File: src/rtl/ps2_rx_frame.sv
// PS/2 device-to-host frame receiver.
// Synchronizes and deglitches the raw KBCLK/KBDAT pins, deserializes
// 11-bit frames (start, 8 data LSB-first, odd parity, stop) and reports
// each frame as a good byte, a parity fault or a framing/timeout fault.
module ps2_rx_frame #(
  parameter int SYNC_STAGES    = 2,
  parameter int FILTER_LEN     = 4,
  parameter int TIMEOUT_CYCLES = 50000
) (
  input  logic       clk,
  input  logic       rst_n,
  input  logic       kbclk,
  input  logic       kbdat,
  output logic       rx_valid,
  output logic [7:0] rx_data,
  output logic       parity_err,
  output logic       frame_err,
  output logic       busy
);

  localparam int FCW = $clog2(FILTER_LEN + 1);
  localparam int TCW = $clog2(TIMEOUT_CYCLES + 1);

  typedef enum logic [1:0] {
    IDLE   = 2'd0,
    DATA   = 2'd1,
    PARITY = 2'd2,
    STOP   = 2'd3
  } state_t;

  // Input synchronizers; the bus idles high, so they reset to 1.
  logic [SYNC_STAGES-1:0] clk_sync_q;
  logic [SYNC_STAGES-1:0] dat_sync_q;
  logic                   clk_s;
  logic                   dat_s;

  // Deglitch filter and edge strobe.
  logic           filt_q;
  logic [FCW-1:0] flt_cnt_q;
  logic           fall_stb_q;

  // Frame FSM and datapath.
  state_t         state_q, state_d;
  logic [2:0]     bit_cnt_q, bit_cnt_d;
  logic [7:0]     shift_q, shift_d;
  logic           par_q, par_d;
  logic [TCW-1:0] tmo_q, tmo_d;
  logic [7:0]     rx_data_q, rx_data_d;
  logic           rx_valid_q, rx_valid_d;
  logic           parity_err_q, parity_err_d;
  logic           frame_err_q, frame_err_d;
  logic           busy_q, busy_d;

  assign clk_s = clk_sync_q[SYNC_STAGES-1];
  assign dat_s = dat_sync_q[SYNC_STAGES-1];

  // Shift the raw pins through the synchronizer chains.
  // NOTE: every flop is written with <= so all stages update from the
  // values before the edge; blocking assignments would collapse the chain.
  always_ff @(posedge clk or negedge rst_n) begin
    if (!rst_n) begin
      clk_sync_q <= '1;
      dat_sync_q <= '1;
    end else begin
      clk_sync_q <= {clk_sync_q[SYNC_STAGES-2:0], kbclk};
      dat_sync_q <= {dat_sync_q[SYNC_STAGES-2:0], kbdat};
    end
  end

  // Flip the filtered clock after FILTER_LEN consecutive differing samples;
  // a 1->0 flip raises fall_stb for one cycle.
  always_ff @(posedge clk or negedge rst_n) begin
    if (!rst_n) begin
      filt_q     <= 1'b1;
      flt_cnt_q  <= '0;
      fall_stb_q <= 1'b0;
    end else begin
      fall_stb_q <= 1'b0;
      if (clk_s != filt_q) begin
        if (flt_cnt_q == FCW'(FILTER_LEN - 1)) begin
          filt_q     <= clk_s;
          flt_cnt_q  <= '0;
          fall_stb_q <= ~clk_s;
        end else begin
          flt_cnt_q <= flt_cnt_q + FCW'(1);
        end
      end else begin
        flt_cnt_q <= '0;
      end
    end
  end

  // Next-state logic: deserialize on fall_stb, abort on timeout otherwise.
  // NOTE: every signal gets its hold/default value first, so no path through
  // the case leaves one unassigned and no latch is inferred.
  always_comb begin
    state_d      = state_q;
    bit_cnt_d    = bit_cnt_q;
    shift_d      = shift_q;
    par_d        = par_q;
    rx_data_d    = rx_data_q;
    rx_valid_d   = 1'b0;
    parity_err_d = 1'b0;
    frame_err_d  = 1'b0;
    tmo_d        = (state_q == IDLE || fall_stb_q) ? '0 : tmo_q + TCW'(1);

    if (fall_stb_q) begin
      unique case (state_q)
        IDLE: begin
          // A high data bit here is a stray edge and is ignored.
          if (!dat_s) begin
            state_d   = DATA;
            bit_cnt_d = 3'd0;
          end
        end
        DATA: begin
          shift_d   = {dat_s, shift_q[7:1]};
          bit_cnt_d = bit_cnt_q + 3'd1;
          if (bit_cnt_q == 3'd7) state_d = PARITY;
        end
        PARITY: begin
          par_d   = dat_s;
          state_d = STOP;
        end
        STOP: begin
          state_d = IDLE;
          if (!dat_s) begin
            frame_err_d = 1'b1;
          end else if (!(^{shift_q, par_q})) begin
            parity_err_d = 1'b1;
          end else begin
            rx_data_d  = shift_q;
            rx_valid_d = 1'b1;
          end
        end
        default: state_d = IDLE;
      endcase
    end else if (state_q != IDLE && tmo_q == TCW'(TIMEOUT_CYCLES - 1)) begin
      state_d     = IDLE;
      frame_err_d = 1'b1;
      shift_d     = '0;
      bit_cnt_d   = 3'd0;
    end

    busy_d = (state_d != IDLE);
  end

  // Register FSM state, datapath and output strobes.
  // NOTE: only control and datapath flops live here, so all of them take
  // the asynchronous reset; there is no storage array to leave unreset.
  always_ff @(posedge clk or negedge rst_n) begin
    if (!rst_n) begin
      state_q      <= IDLE;
      bit_cnt_q    <= 3'd0;
      shift_q      <= 8'h00;
      par_q        <= 1'b0;
      tmo_q        <= '0;
      rx_data_q    <= 8'h00;
      rx_valid_q   <= 1'b0;
      parity_err_q <= 1'b0;
      frame_err_q  <= 1'b0;
      busy_q       <= 1'b0;
    end else begin
      state_q      <= state_d;
      bit_cnt_q    <= bit_cnt_d;
      shift_q      <= shift_d;
      par_q        <= par_d;
      tmo_q        <= tmo_d;
      rx_data_q    <= rx_data_d;
      rx_valid_q   <= rx_valid_d;
      parity_err_q <= parity_err_d;
      frame_err_q  <= frame_err_d;
      busy_q       <= busy_d;
    end
  end

  assign rx_valid   = rx_valid_q;
  assign rx_data    = rx_data_q;
  assign parity_err = parity_err_q;
  assign frame_err  = frame_err_q;
  assign busy       = busy_q;

endmodule
File: config.mk
export PLATFORM = asap7
export DESIGN_NAME = ps2_rx_frame
export DESIGN_NICKNAME = d
export VERILOG_FILES = /design/src/rtl/ps2_rx_frame.sv
export SDC_FILE = /design/constraint.sdc
export NUM_CORES = 1
export LEC_CHECK = 0
export BUFFER_PORTS_ARGS = -buffer_cell BUFx2_ASAP7_75t_R
export CAP_MARGIN = 20
export CORE_ASPECT_RATIO = 0.7
export CORE_MARGIN = 1.5
export CORE_UTILIZATION = 60
export CORNER = BC
export CTS_CLUSTER_SIZE = 30
export DETAILED_ROUTE_END_ITERATION = 12
export HOLD_SLACK_MARGIN = 10.0
export PLACE_DENSITY = 0.87
export SLEW_MARGIN = 25
export SYNTH_ARGS = -nofsm -noshare
export SYNTH_HDL_FRONTEND = slang
export SYNTH_SLANG_ARGS = --single-unit
export TNS_END_PERCENT = 30
File: constraint.sdc
# times in ps, capacitances in fF
create_clock -name clk -period 320 [get_ports clk]
set_input_delay 16 -clock clk [delete_from_list [all_inputs] [get_ports clk]]
set_output_delay 16 -clock clk [all_outputs]
set_load 3 [all_outputs]
==> results of run 1 <==
[state kept, by name, indices dropped and copies added (netlist names)]
name	count
flt_cnt_q	3
filt_q	1
par_q	1
shift_q	8
rx_data	8
tmo_q	16
fall_stb_q	1
state_q	2
bit_cnt_q	3
parity_err	1
rx_valid	1
frame_err	1
clk_sync_q	2
dat_sync_q	2
busy	1
[power groups by stage]
stage / Clock (uW) / Sequential [uW] / Combinational [uW]
floorplan: 0 / 186 / 86.0
global placement: 0 / 193 / 88.2
detailed placement: 0 / 194 / 89.1
CTS: 128 / 189 / 91.9
global route: 134 / 191 / 96.7
finish: 128 / 189 / 92.3
[kinds of logic after synthesis]
family | Yosys count
other | 1
and+or+nand+nor | 89
buffers and inverters | 37
DFF | 51
xor gates and xnor gates | 13
AOI/OAI and AO/OA | 38
[layout by cell type, fill, tap and decap left out, types with 9 or more instances in the layout]
cell	netlist	layout
AND3x1	27	27
AO21x1	12	12
AOI21x1	9	9
BUFx2	8	29
DFFASRHQNx1	51	51
INVx1	29	29
NAND2x1	18	18
OAI21x1	11	11
OR3x1	18	18
TIEHIx1	1	51
[worst paths after layout]
kind,startpoint,to,depth (start not counted)
worst min register to register,dat_sync_q[0]$_DFF_PN1_,dat_sync_q[1]$_DFF_PN1_,1
max in group asynchronous,rst_n,dat_sync_q[1]$_DFF_PN1_,2
worst max register to register,tmo_q[0]$_DFF_PN0_,tmo_q[15]$_DFF_PN0_,6
min in group clk,kbclk,clk_sync_q[0]$_DFF_PN1_,5
worst max-delay path,tmo_q[0]$_DFF_PN0_,tmo_q[15]$_DFF_PN0_,6
worst min-delay path,rst_n,tmo_q[13]$_DFF_PN0_,2
[layout make-up]
cell class	count	area, um2
multi-input combinational	140	14.2
tie	51	2.23
fill	292	15.7
inverter	29	1.27
timing repair buffer	25	1.84
sequential	51	19.3
tap	46	1.34
clock buffer	7	0.773
[per-stage QoR]
stage / cells / worst slack (ps) / hold slack (ps) / util
finish: 349 / 74.9 / 12.9 / 0.723
global route: 349 / 69.2 / 16.2 / 0.723
CTS: 349 / 75.7 / 17.7 / 0.723
detailed placement: 333 / 80.3 / 17.1 / 0.697
global placement: 333 / 84.2 / 17.1 / 0.697
floorplan: 279 / 90.0 / -9.79 / -
[metal layers]
metal | GRT usage | wire (um)
M2 | 0.142 | 202
M6 | 0 | 0
M7 | 0 | 0
M3 | 0.110 | 254
M4 | 0.0169 | 53
M5 | 0.0131 | 8
[critical path: stages (launching register included)]
cell         delay [ps]
DFFASRHQNx1          60
OR5x1                48
OR4x1                38
OR3x1                31
OR3x1                28
XNOR2x1              12
AND2x4               15
==> impl_metrics.toml, run 1 <==
[timing]
worst-slew-pin-transition_ps = 172
fmax_mhz = 4080
rsz0062_at_grt = "false"
setup_viol = 0
slew_viol_final = 0
final.period_utilization = 0.766
finalHoldViolCount = 0
tns_ps = 0
finClkSkew_ps = 4.52
period_minus_slack_ps = 245
max_slew_margin = 0.462

[power]
pwr-share-comb = 0.226
power.share.sequential = 0.463
power_density_nw_per_um2 = 9990
clkPwrFrac = 0.312
p_leak_uw = 0.0179
p_switching_uw = 143
irDropWorstVdd_mv = 5.00
sw_frac_of_total = 0.350
total_power_uw = 409
power.internal_uw = 266

[die]
die_w_um = 12.2
coreArea_um2 = 56.7
start_util = 0.625
die_y_um = 9.43
dieArea_um2 = 115
row_count = 23
pin_count = 16

[clock_tree]
cts_tree = "built"
clk_latency_ps = 42
clock-sinks = 51
cts-resized-gates = 0
cts_setup_buffers = 0
htree_levels = 2
postCtsHoldBufs = 9
clk_pin_slew_ps = 29
cts_buffer_depth = 2
cts_buffers = 5
root_buffer = "BUFx2"

[yosys]
synth_warnings = 1
synth_comb_area_leader = "simple AND/OR/NAND/NOR gates"
synth.ff_latch_count = 51
synthXorXnorAreaFrac = 0.0593
yosys.area.top_type_share = 0.546
synth.area.top_cells = "DFFASRHQNx1, AND3x1, NAND2x1, OR3x1, OAI21x1"
synth_fa_ha_area_frac = 0
synth.largest_area_cell = "DFFASRHQNx1"
synth-main-ff-cell = "DFFASRHQNx1"
syn_inst = 229
synth-simple-area-share = 0.226
synth_compound_area_frac = 0.115
avgSynthCellArea_um2 = 0.155
synth_commonest_cells = "DFFASRHQNx1, INVx1, AND3x1"
seq_area_frac_synth = 0.546
ys_types = 23
synth_most_common_cell = "DFFASRHQNx1"
netlist_area_um2 = 35.4
async_flop_share = 1.00

[place]
port_buffers = 15
postPlaceCellArea_um2 = 39.5
dp_hpwl_um = 384
place_congestion = 0.527

[worst_setup_path]
cp.arrival_ps = 275
critical_path_class = "reg2reg"
reg2reg_slack_ps = 75
worstPathRequired_ps = 350
crit_fanout = 6
crit_path_end_kind = "register"
critPathLaunchType = "register"

[drt]
first_iter_violations = 20
ant_nets = 0
firstDrtPassIters = 3
via_per_inst = 6.27
drc_errors = 0
vias = 2189
wl_per_cell_um = 1.48
wirelength_um = 518

[outcome]
status = "finished, final reports clean"

[grt]
grt_pass1_wl_um = 876
grt_pass1_vias = 1979
grt_max_degree = 52
gr-total-overflow = 0
grt.total_usage = 0.0577

[layout]
final_cell_area_um2 = 41.0
syn2layout_area_growth_pct = 15.7
antenna_cells = 0
drive_above_1_share = 0.191
nets = 307

[job]
drv_cap = 0

[hold_path]
holdCritPathClass = "in2async"
Power figures use the tool's default switching activity.
==> inputs of run 2 (changes only) <==
--- a/config.mk
+++ b/config.mk
@@ -9,12 +9,12 @@
 export CAP_MARGIN = 20
 export CORE_ASPECT_RATIO = 0.7
 export CORE_MARGIN = 1.5
-export CORE_UTILIZATION = 60
+export CORE_UTILIZATION = 54
 export CORNER = BC
 export CTS_CLUSTER_SIZE = 30
 export DETAILED_ROUTE_END_ITERATION = 12
 export HOLD_SLACK_MARGIN = 10.0
-export PLACE_DENSITY = 0.87
+export PLACE_DENSITY = 0.83
 export SLEW_MARGIN = 25
 export SYNTH_ARGS = -nofsm -noshare
 export SYNTH_HDL_FRONTEND = slang
==> constraint.sdc (replaced) <==
# times in ps, capacitances in fF
create_clock -name clk -period 212 [get_ports clk]
set_input_delay 10.6 -clock clk [delete_from_list [all_inputs] [get_ports clk]]
set_output_delay 10.6 -clock clk [all_outputs]
set_load 3 [all_outputs]
==> run 2 against run 1 <==
Compared with the run above: clock power up 27%; critical path type unchanged; design area grew 8.3%; highest routed layer unchanged; hold slack gained 3.8 ps; die area up 7.9%; global-route usage up 0.40 points; sequential share of layout area is 3.6 points lower; clock skew shrank 0.30 ps; maximum frequency rose by 18%; largest cell class unchanged; first-iteration DRC count increased to 5.2 times the previous value; cell count up 12%; sequential power grew 47%; core utilization down 1.1 points.
==> impl_metrics.toml, run 2 (same netlist as run 1, synthesis figures left out) <==
[die]
start_util = 0.568
coreArea_um2 = 62.3
dieArea_um2 = 124
pin_count = 16
row_count = 24
die_w_um = 12.7
die_y_um = 9.77

[worst_setup_path]
crit_buf_inv = 0
worstPathRequired_ps = 245
crit_top_cell = "OR3x1"
worst_path_largest_cell_delay_ps = 48
critical_path_class = "reg2reg"
cp_cell_sequence = "OR5x1 -> OR4x1 -> OR3x1 -> OR3x1 -> XNOR2x1 -> AND2x4"
critPathTopFamily = "simple AND/OR/NAND/NOR gates"
critPathLaunchType = "register"
crit_fanout = 4
cp.arrival_ps = 242
crit_path_end_kind = "register"
cp_slowest_cell = "DFFASRHQNx1"

[grt]
grt_max_degree = 28
use_m3 = 0.114
gr-max-usage-layer = "M2"
grt_pass1_vias = 2247
use_m2 = 0.152
grt.total_usage = 0.0618
grt_pass1_wl_mm = 1.03
gr-total-overflow = 0
use_m4 = 0.0180

[timing]
max_slew_margin = 0.717
tns_ps = 0
setup_viol = 0
finClkSkew_ps = 4.22
final.period_utilization = 0.983
slew_viol_final = 0
fmax_mhz = 4800
worst-slew-pin-transition_ps = 90.7
finalHoldViolCount = 0
period_minus_slack_ps = 208
rsz0062_at_grt = "true"

[power]
irDropWorstVdd_mv = 5.48
power_density_nw_per_um2 = 13700
p_leak_uw = 0.0226

[drt]
first_iter_violations = 104
ant_nets = 0
wl_m4_um = 73
wirelength_um = 601
vias = 2431
firstDrtPassIters = 3
wl_per_cell_um = 1.54
m2Wirelength_um = 228
drc_errors = 0
wl_m3_um = 283
via_per_inst = 6.22

[clock_tree]
htree_levels = 2
cts_tree = "built"
clk_pin_slew_ps = 33
cts_buffer_depth = 2
clock-sinks = 51
cts_buffers = 5
root_buffer = "BUFx2"
clk_latency_ps = 43

[layout]
layout_common_cells = "DFFASRHQNx1, TIEHIx1, BUFx2, BUFx3, INVx1"
antenna_cells = 0
drive_above_1_share = 0.283
largest_register_ffs = 16
nets = 346
final_cell_area_um2 = 44.3
syn2layout_area_growth_pct = 25.2
regMostFlops = "tmo_q"
n_fill_cell = 294
stdcell_count = 391

[outcome]
status = "finished, final reports clean"

[place]
dp_hpwl_um = 430
postPlaceCellArea_um2 = 42.0
place_congestion = 0.530
port_buffers = 15
dp_cells = 361

[hold_path]
holdCritPathClass = "in2async"

[job]
drv_cap = 0
## run 2: path summary, 6_finish.rpt
check,slack (ps),cells after the start,startpoint,to
worst min-delay path,17,6,rst_n,rx_data[7]$_DFFE_PN0P_
min in group clk,23,6,kbdat,dat_sync_q[0]$_DFF_PN1_
max in group asynchronous,151,6,rst_n,tmo_q[4]$_DFF_PN0_
worst max-delay path,4,6,tmo_q[1]$_DFF_PN0_,tmo_q[15]$_DFF_PN0_
worst max register to register,4,6,tmo_q[1]$_DFF_PN0_,tmo_q[15]$_DFF_PN0_
worst min register to register,31,1,dat_sync_q[0]$_DFF_PN1_,dat_sync_q[1]$_DFF_PN1_
## run 2: what timing repair did
item / in CTS / in global routing
endpoints found under the setup margin: 10 / 10
hold endpoints to repair: 34 / 0
hold buffers: 16 / 0
cloned: 0 / 1
pin swaps: 3 / 3
setup buffers: 3 / 2
gates resized for setup: 0 / 0
## run 2: area by class of cell
class                   count  area [um2]  area share
clock buffers               6       0.437     0.00987
tie cells                  51        2.23      0.0503
flip-flops and latches     51        19.3       0.436
inverters                  29        1.27      0.0286
repair buffers             63        5.18       0.117
multi-input cells         141        14.3       0.324
clock inverters             2       0.146     0.00329
well taps                  48        1.40      0.0316
## run 2: tightest hold or removal path, cell delays in order
cell,delay [ps]
BUFx2,10
BUFx2,11
BUFx2,11
BUFx2,11
BUFx2,14
BUFx6f,18
## run 2: per-layer routing
metal / vias up / share of wire
M4: 19 / 0.12
M1: 928 / -
M3: 162 / 0.47
M5: 0 / 0.025
M6: 0 / 0
M2: 1322 / 0.38
M7: - / 0
## run 2: power by group
part | total, uW | leakage [uW] | switching [uW] | internal (uW)
combinational | 169 | 0.0170 | 89.4 | 80.0
sequential | 278 | 0.00522 | 25.7 | 253
clock | 162 | 0.000359 | 118 | 43.9
total | 609 | 0.0226 | 233 | 377
## run 2: through the flow
stage | utilization | power (uW) | setup WS (ps) | hold WS [ps]
after global placement | 0.674 | 439 | -3.06 | 11.8
after global routing | 0.712 | 630 | -2.46 | 17.3
after detailed placement | 0.674 | 443 | -6.97 | 11.8
final | 0.712 | 609 | 3.56 | 16.8
after floorplan | - | 411 | -15.2 | -15.2
after CTS | 0.706 | 611 | 0.389 | 16.7
==> inputs of run 3 (changes only) <==
--- a/config.mk
+++ b/config.mk
@@ -7,9 +7,11 @@
 export LEC_CHECK = 0
 export BUFFER_PORTS_ARGS = -buffer_cell BUFx2_ASAP7_75t_R
 export CAP_MARGIN = 20
+export CELL_PAD_IN_SITES_DETAIL_PLACEMENT = 0
+export CELL_PAD_IN_SITES_GLOBAL_PLACEMENT = 1
 export CORE_ASPECT_RATIO = 0.7
 export CORE_MARGIN = 1.5
-export CORE_UTILIZATION = 54
+export CORE_UTILIZATION = 45
 export CORNER = BC
 export CTS_CLUSTER_SIZE = 30
 export DETAILED_ROUTE_END_ITERATION = 12
==> constraint.sdc (replaced) <==
# times in ps, capacitances in fF
create_clock -name clk -period 212 [get_ports clk]
set_input_delay 53 -clock clk [delete_from_list [all_inputs] [get_ports clk]]
set_output_delay 53 -clock clk [all_outputs]
set_load 3 [all_outputs]
==> run 3 against run 2 <==
Compared with the run above: design area shrank 1.4%; count of clock-buffer cells in the layout grew 2; sequential power is essentially flat; via count shrank 5.9%; first-iteration DRC count shrank 66%; critical endpoint unchanged.
==> impl_metrics.toml, run 3 (same netlist as run 1, synthesis figures left out) <==
[outcome]
status = "finished, final reports clean"

[clock_tree]
htree_levels = 2
cts_buffer_depth = 2
clk_latency_ps = 41
cts_tree = "built"
clk_pin_slew_ps = 29
root_buffer = "BUFx2"
cts_buffers = 5
clock-sinks = 51

[grt]
grt_max_degree = 28
grt_pass1_wl_um = 926
grt_pass1_vias = 2043
grt.total_usage = 0.0496
gr-total-overflow = 0

[power]
p_leak_uw = 0.0223
power_density_nw_per_um2 = 14400
irDropWorstVdd_mv = 6.19

[drt]
firstDrtPassIters = 3
ant_nets = 0
wirelength_um = 561
first_iter_violations = 35
wl_per_cell_um = 1.46
via_per_inst = 5.96
drc_errors = 0
vias = 2287

[timing]
rsz0062_at_grt = "true"
slew_viol_final = 0
fin_ws_ps = 2.21
max_slew_margin = 0.664
fmax_mhz = 4770
worst-slew-pin-transition_ps = 108
finClkSkew_ps = 4.63
final.period_utilization = 0.990
setup_viol = 0
finalHoldViolCount = 0
period_minus_slack_ps = 210
tns_ps = 0

[worst_setup_path]
crit_top_cell = "OR3x1"
cp_cell_sequence = "OR5x1 -> OR4x1 -> OR3x1 -> OR3x1 -> XNOR2x1 -> AND2x4"
worst_path_largest_cell_delay_ps = 46
critical_path_class = "reg2reg"
cp.arrival_ps = 240
critPathTopFamily = "simple AND/OR/NAND/NOR gates"
crit_path_end_kind = "register"
crit_fanout = 4
critPathLaunchType = "register"
crit_buf_inv = 0
cp_slowest_cell = "DFFASRHQNx1"
worstPathRequired_ps = 242

[place]
dp_cells = 371
port_buffers = 15
place_congestion = 0.549
dp_hpwl_um = 429
pre_cts_slack_ps = -3.08

[layout]
antenna_cells = 0
n_fill_cell = 393
regMostFlops = "tmo_q"
largest_register_ffs = 16
syn2layout_area_growth_pct = 23.4
drive_above_1_share = 0.261
nets = 333
seq_area_um2 = 19.3
layout_common_cells = "DFFASRHQNx1, TIEHIx1, BUFx3, INVx1, AND3x1"
postLayoutCoreUtil = 0.566
multi_input_area_um2 = 14.2
stdcell_count = 384

[die]
dieArea_um2 = 142
pin_count = 16
die_w_um = 13.6
die_y_um = 10.4
start_util = 0.459
coreArea_um2 = 77.2
row_count = 27

[job]
drv_cap = 0

[hold_path]
holdCritPathClass = "in2reg"
==> run 3: changes by cell type in the layout (fill, tap and decap cells not counted), sizes merged <==
cell and change:
INV -2, XNOR2 -1, BUF -10
==> run 3: path summary, 6_finish.rpt <==
| kind | startpoint | to | slack (ps) | cells past startpoint |
|---|---|---|---|---|
| max | tmo_q[0]$_DFF_PN0_ | tmo_q[15]$_DFF_PN0_ | 2 | 6 |
| max reg2reg | tmo_q[0]$_DFF_PN0_ | tmo_q[15]$_DFF_PN0_ | 2 | 6 |
| min reg2reg | dat_sync_q[0]$_DFF_PN1_ | dat_sync_q[1]$_DFF_PN1_ | 32 | 1 |
| min in group asynchronous | rst_n | tmo_q[14]$_DFF_PN0_ | 22 | 1 |
| max in group asynchronous | rst_n | bit_cnt_q[1]$_DFFE_PN0P_ | 122 | 2 |
| min | kbclk | clk_sync_q[0]$_DFF_PN1_ | 20 | 2 |
==> run 3: through the flow <==
stage,cell area [um2],hold WS [ps],total power [uW]
6_report,43.7,20.4,631
5_1_grt,43.7,16.8,655
4_1_cts,43.5,19.3,634
3_5_place_dp,42.4,31.6,448
3_3_place_gp,42.4,31.1,446
2_1_floorplan,37.6,27.2,411
==> run 3: area by class of cell <==
cell class | instances | share of cell area
Sequential cell | 51 | 0.442
Multi-Input combinational cell | 140 | 0.326
Timing Repair Buffer | 51 | 0.0978
Tie cell | 51 | 0.0511
Tap cell | 54 | 0.0360
Inverter | 29 | 0.0290
Clock buffer | 8 | 0.0180
==> run 3: report_power, final <==
group	leakage [uW]	switching (uW)	total, uW	internal (uW)
Sequential	0.00522	27.6	280	253
Clock	0.000565	109	190	80.7
Combinational	0.0165	84.4	161	76.9
Total	0.0223	221	631	410
==> run 3: repair_timing <==
action	4_1_cts	5_1_grt
endpoints found under the setup margin	2	9
hold endpoints to repair	2	0
resized for setup	0	1
hold buffers	2	0
pin swaps	1	16
setup buffers	1	2
cloned	0	0
==> run 3: worst reg2reg max path, stage delays in order, from the launching register on <==
cell and delay [ps]:
DFFASRHQNx1 46, OR5x1 38, OR4x1 31, OR3x1 29
OR3x1 28, XNOR2x1 11, AND2x4 15
==> run 3: per-layer routing <==
| layer | vias to the layer above | GRT usage | wire, um |
|---|---|---|---|
| M5 | 0 | 0.0118 | 9 |
| M2 | 1285 | 0.128 | 258 |
| M1 | 903 | - | - |
| M6 | 0 | 0 | 0 |
| M7 | - | 0 | 0 |
| M4 | 14 | 0.0150 | 39 |
| M3 | 85 | 0.0888 | 253 |
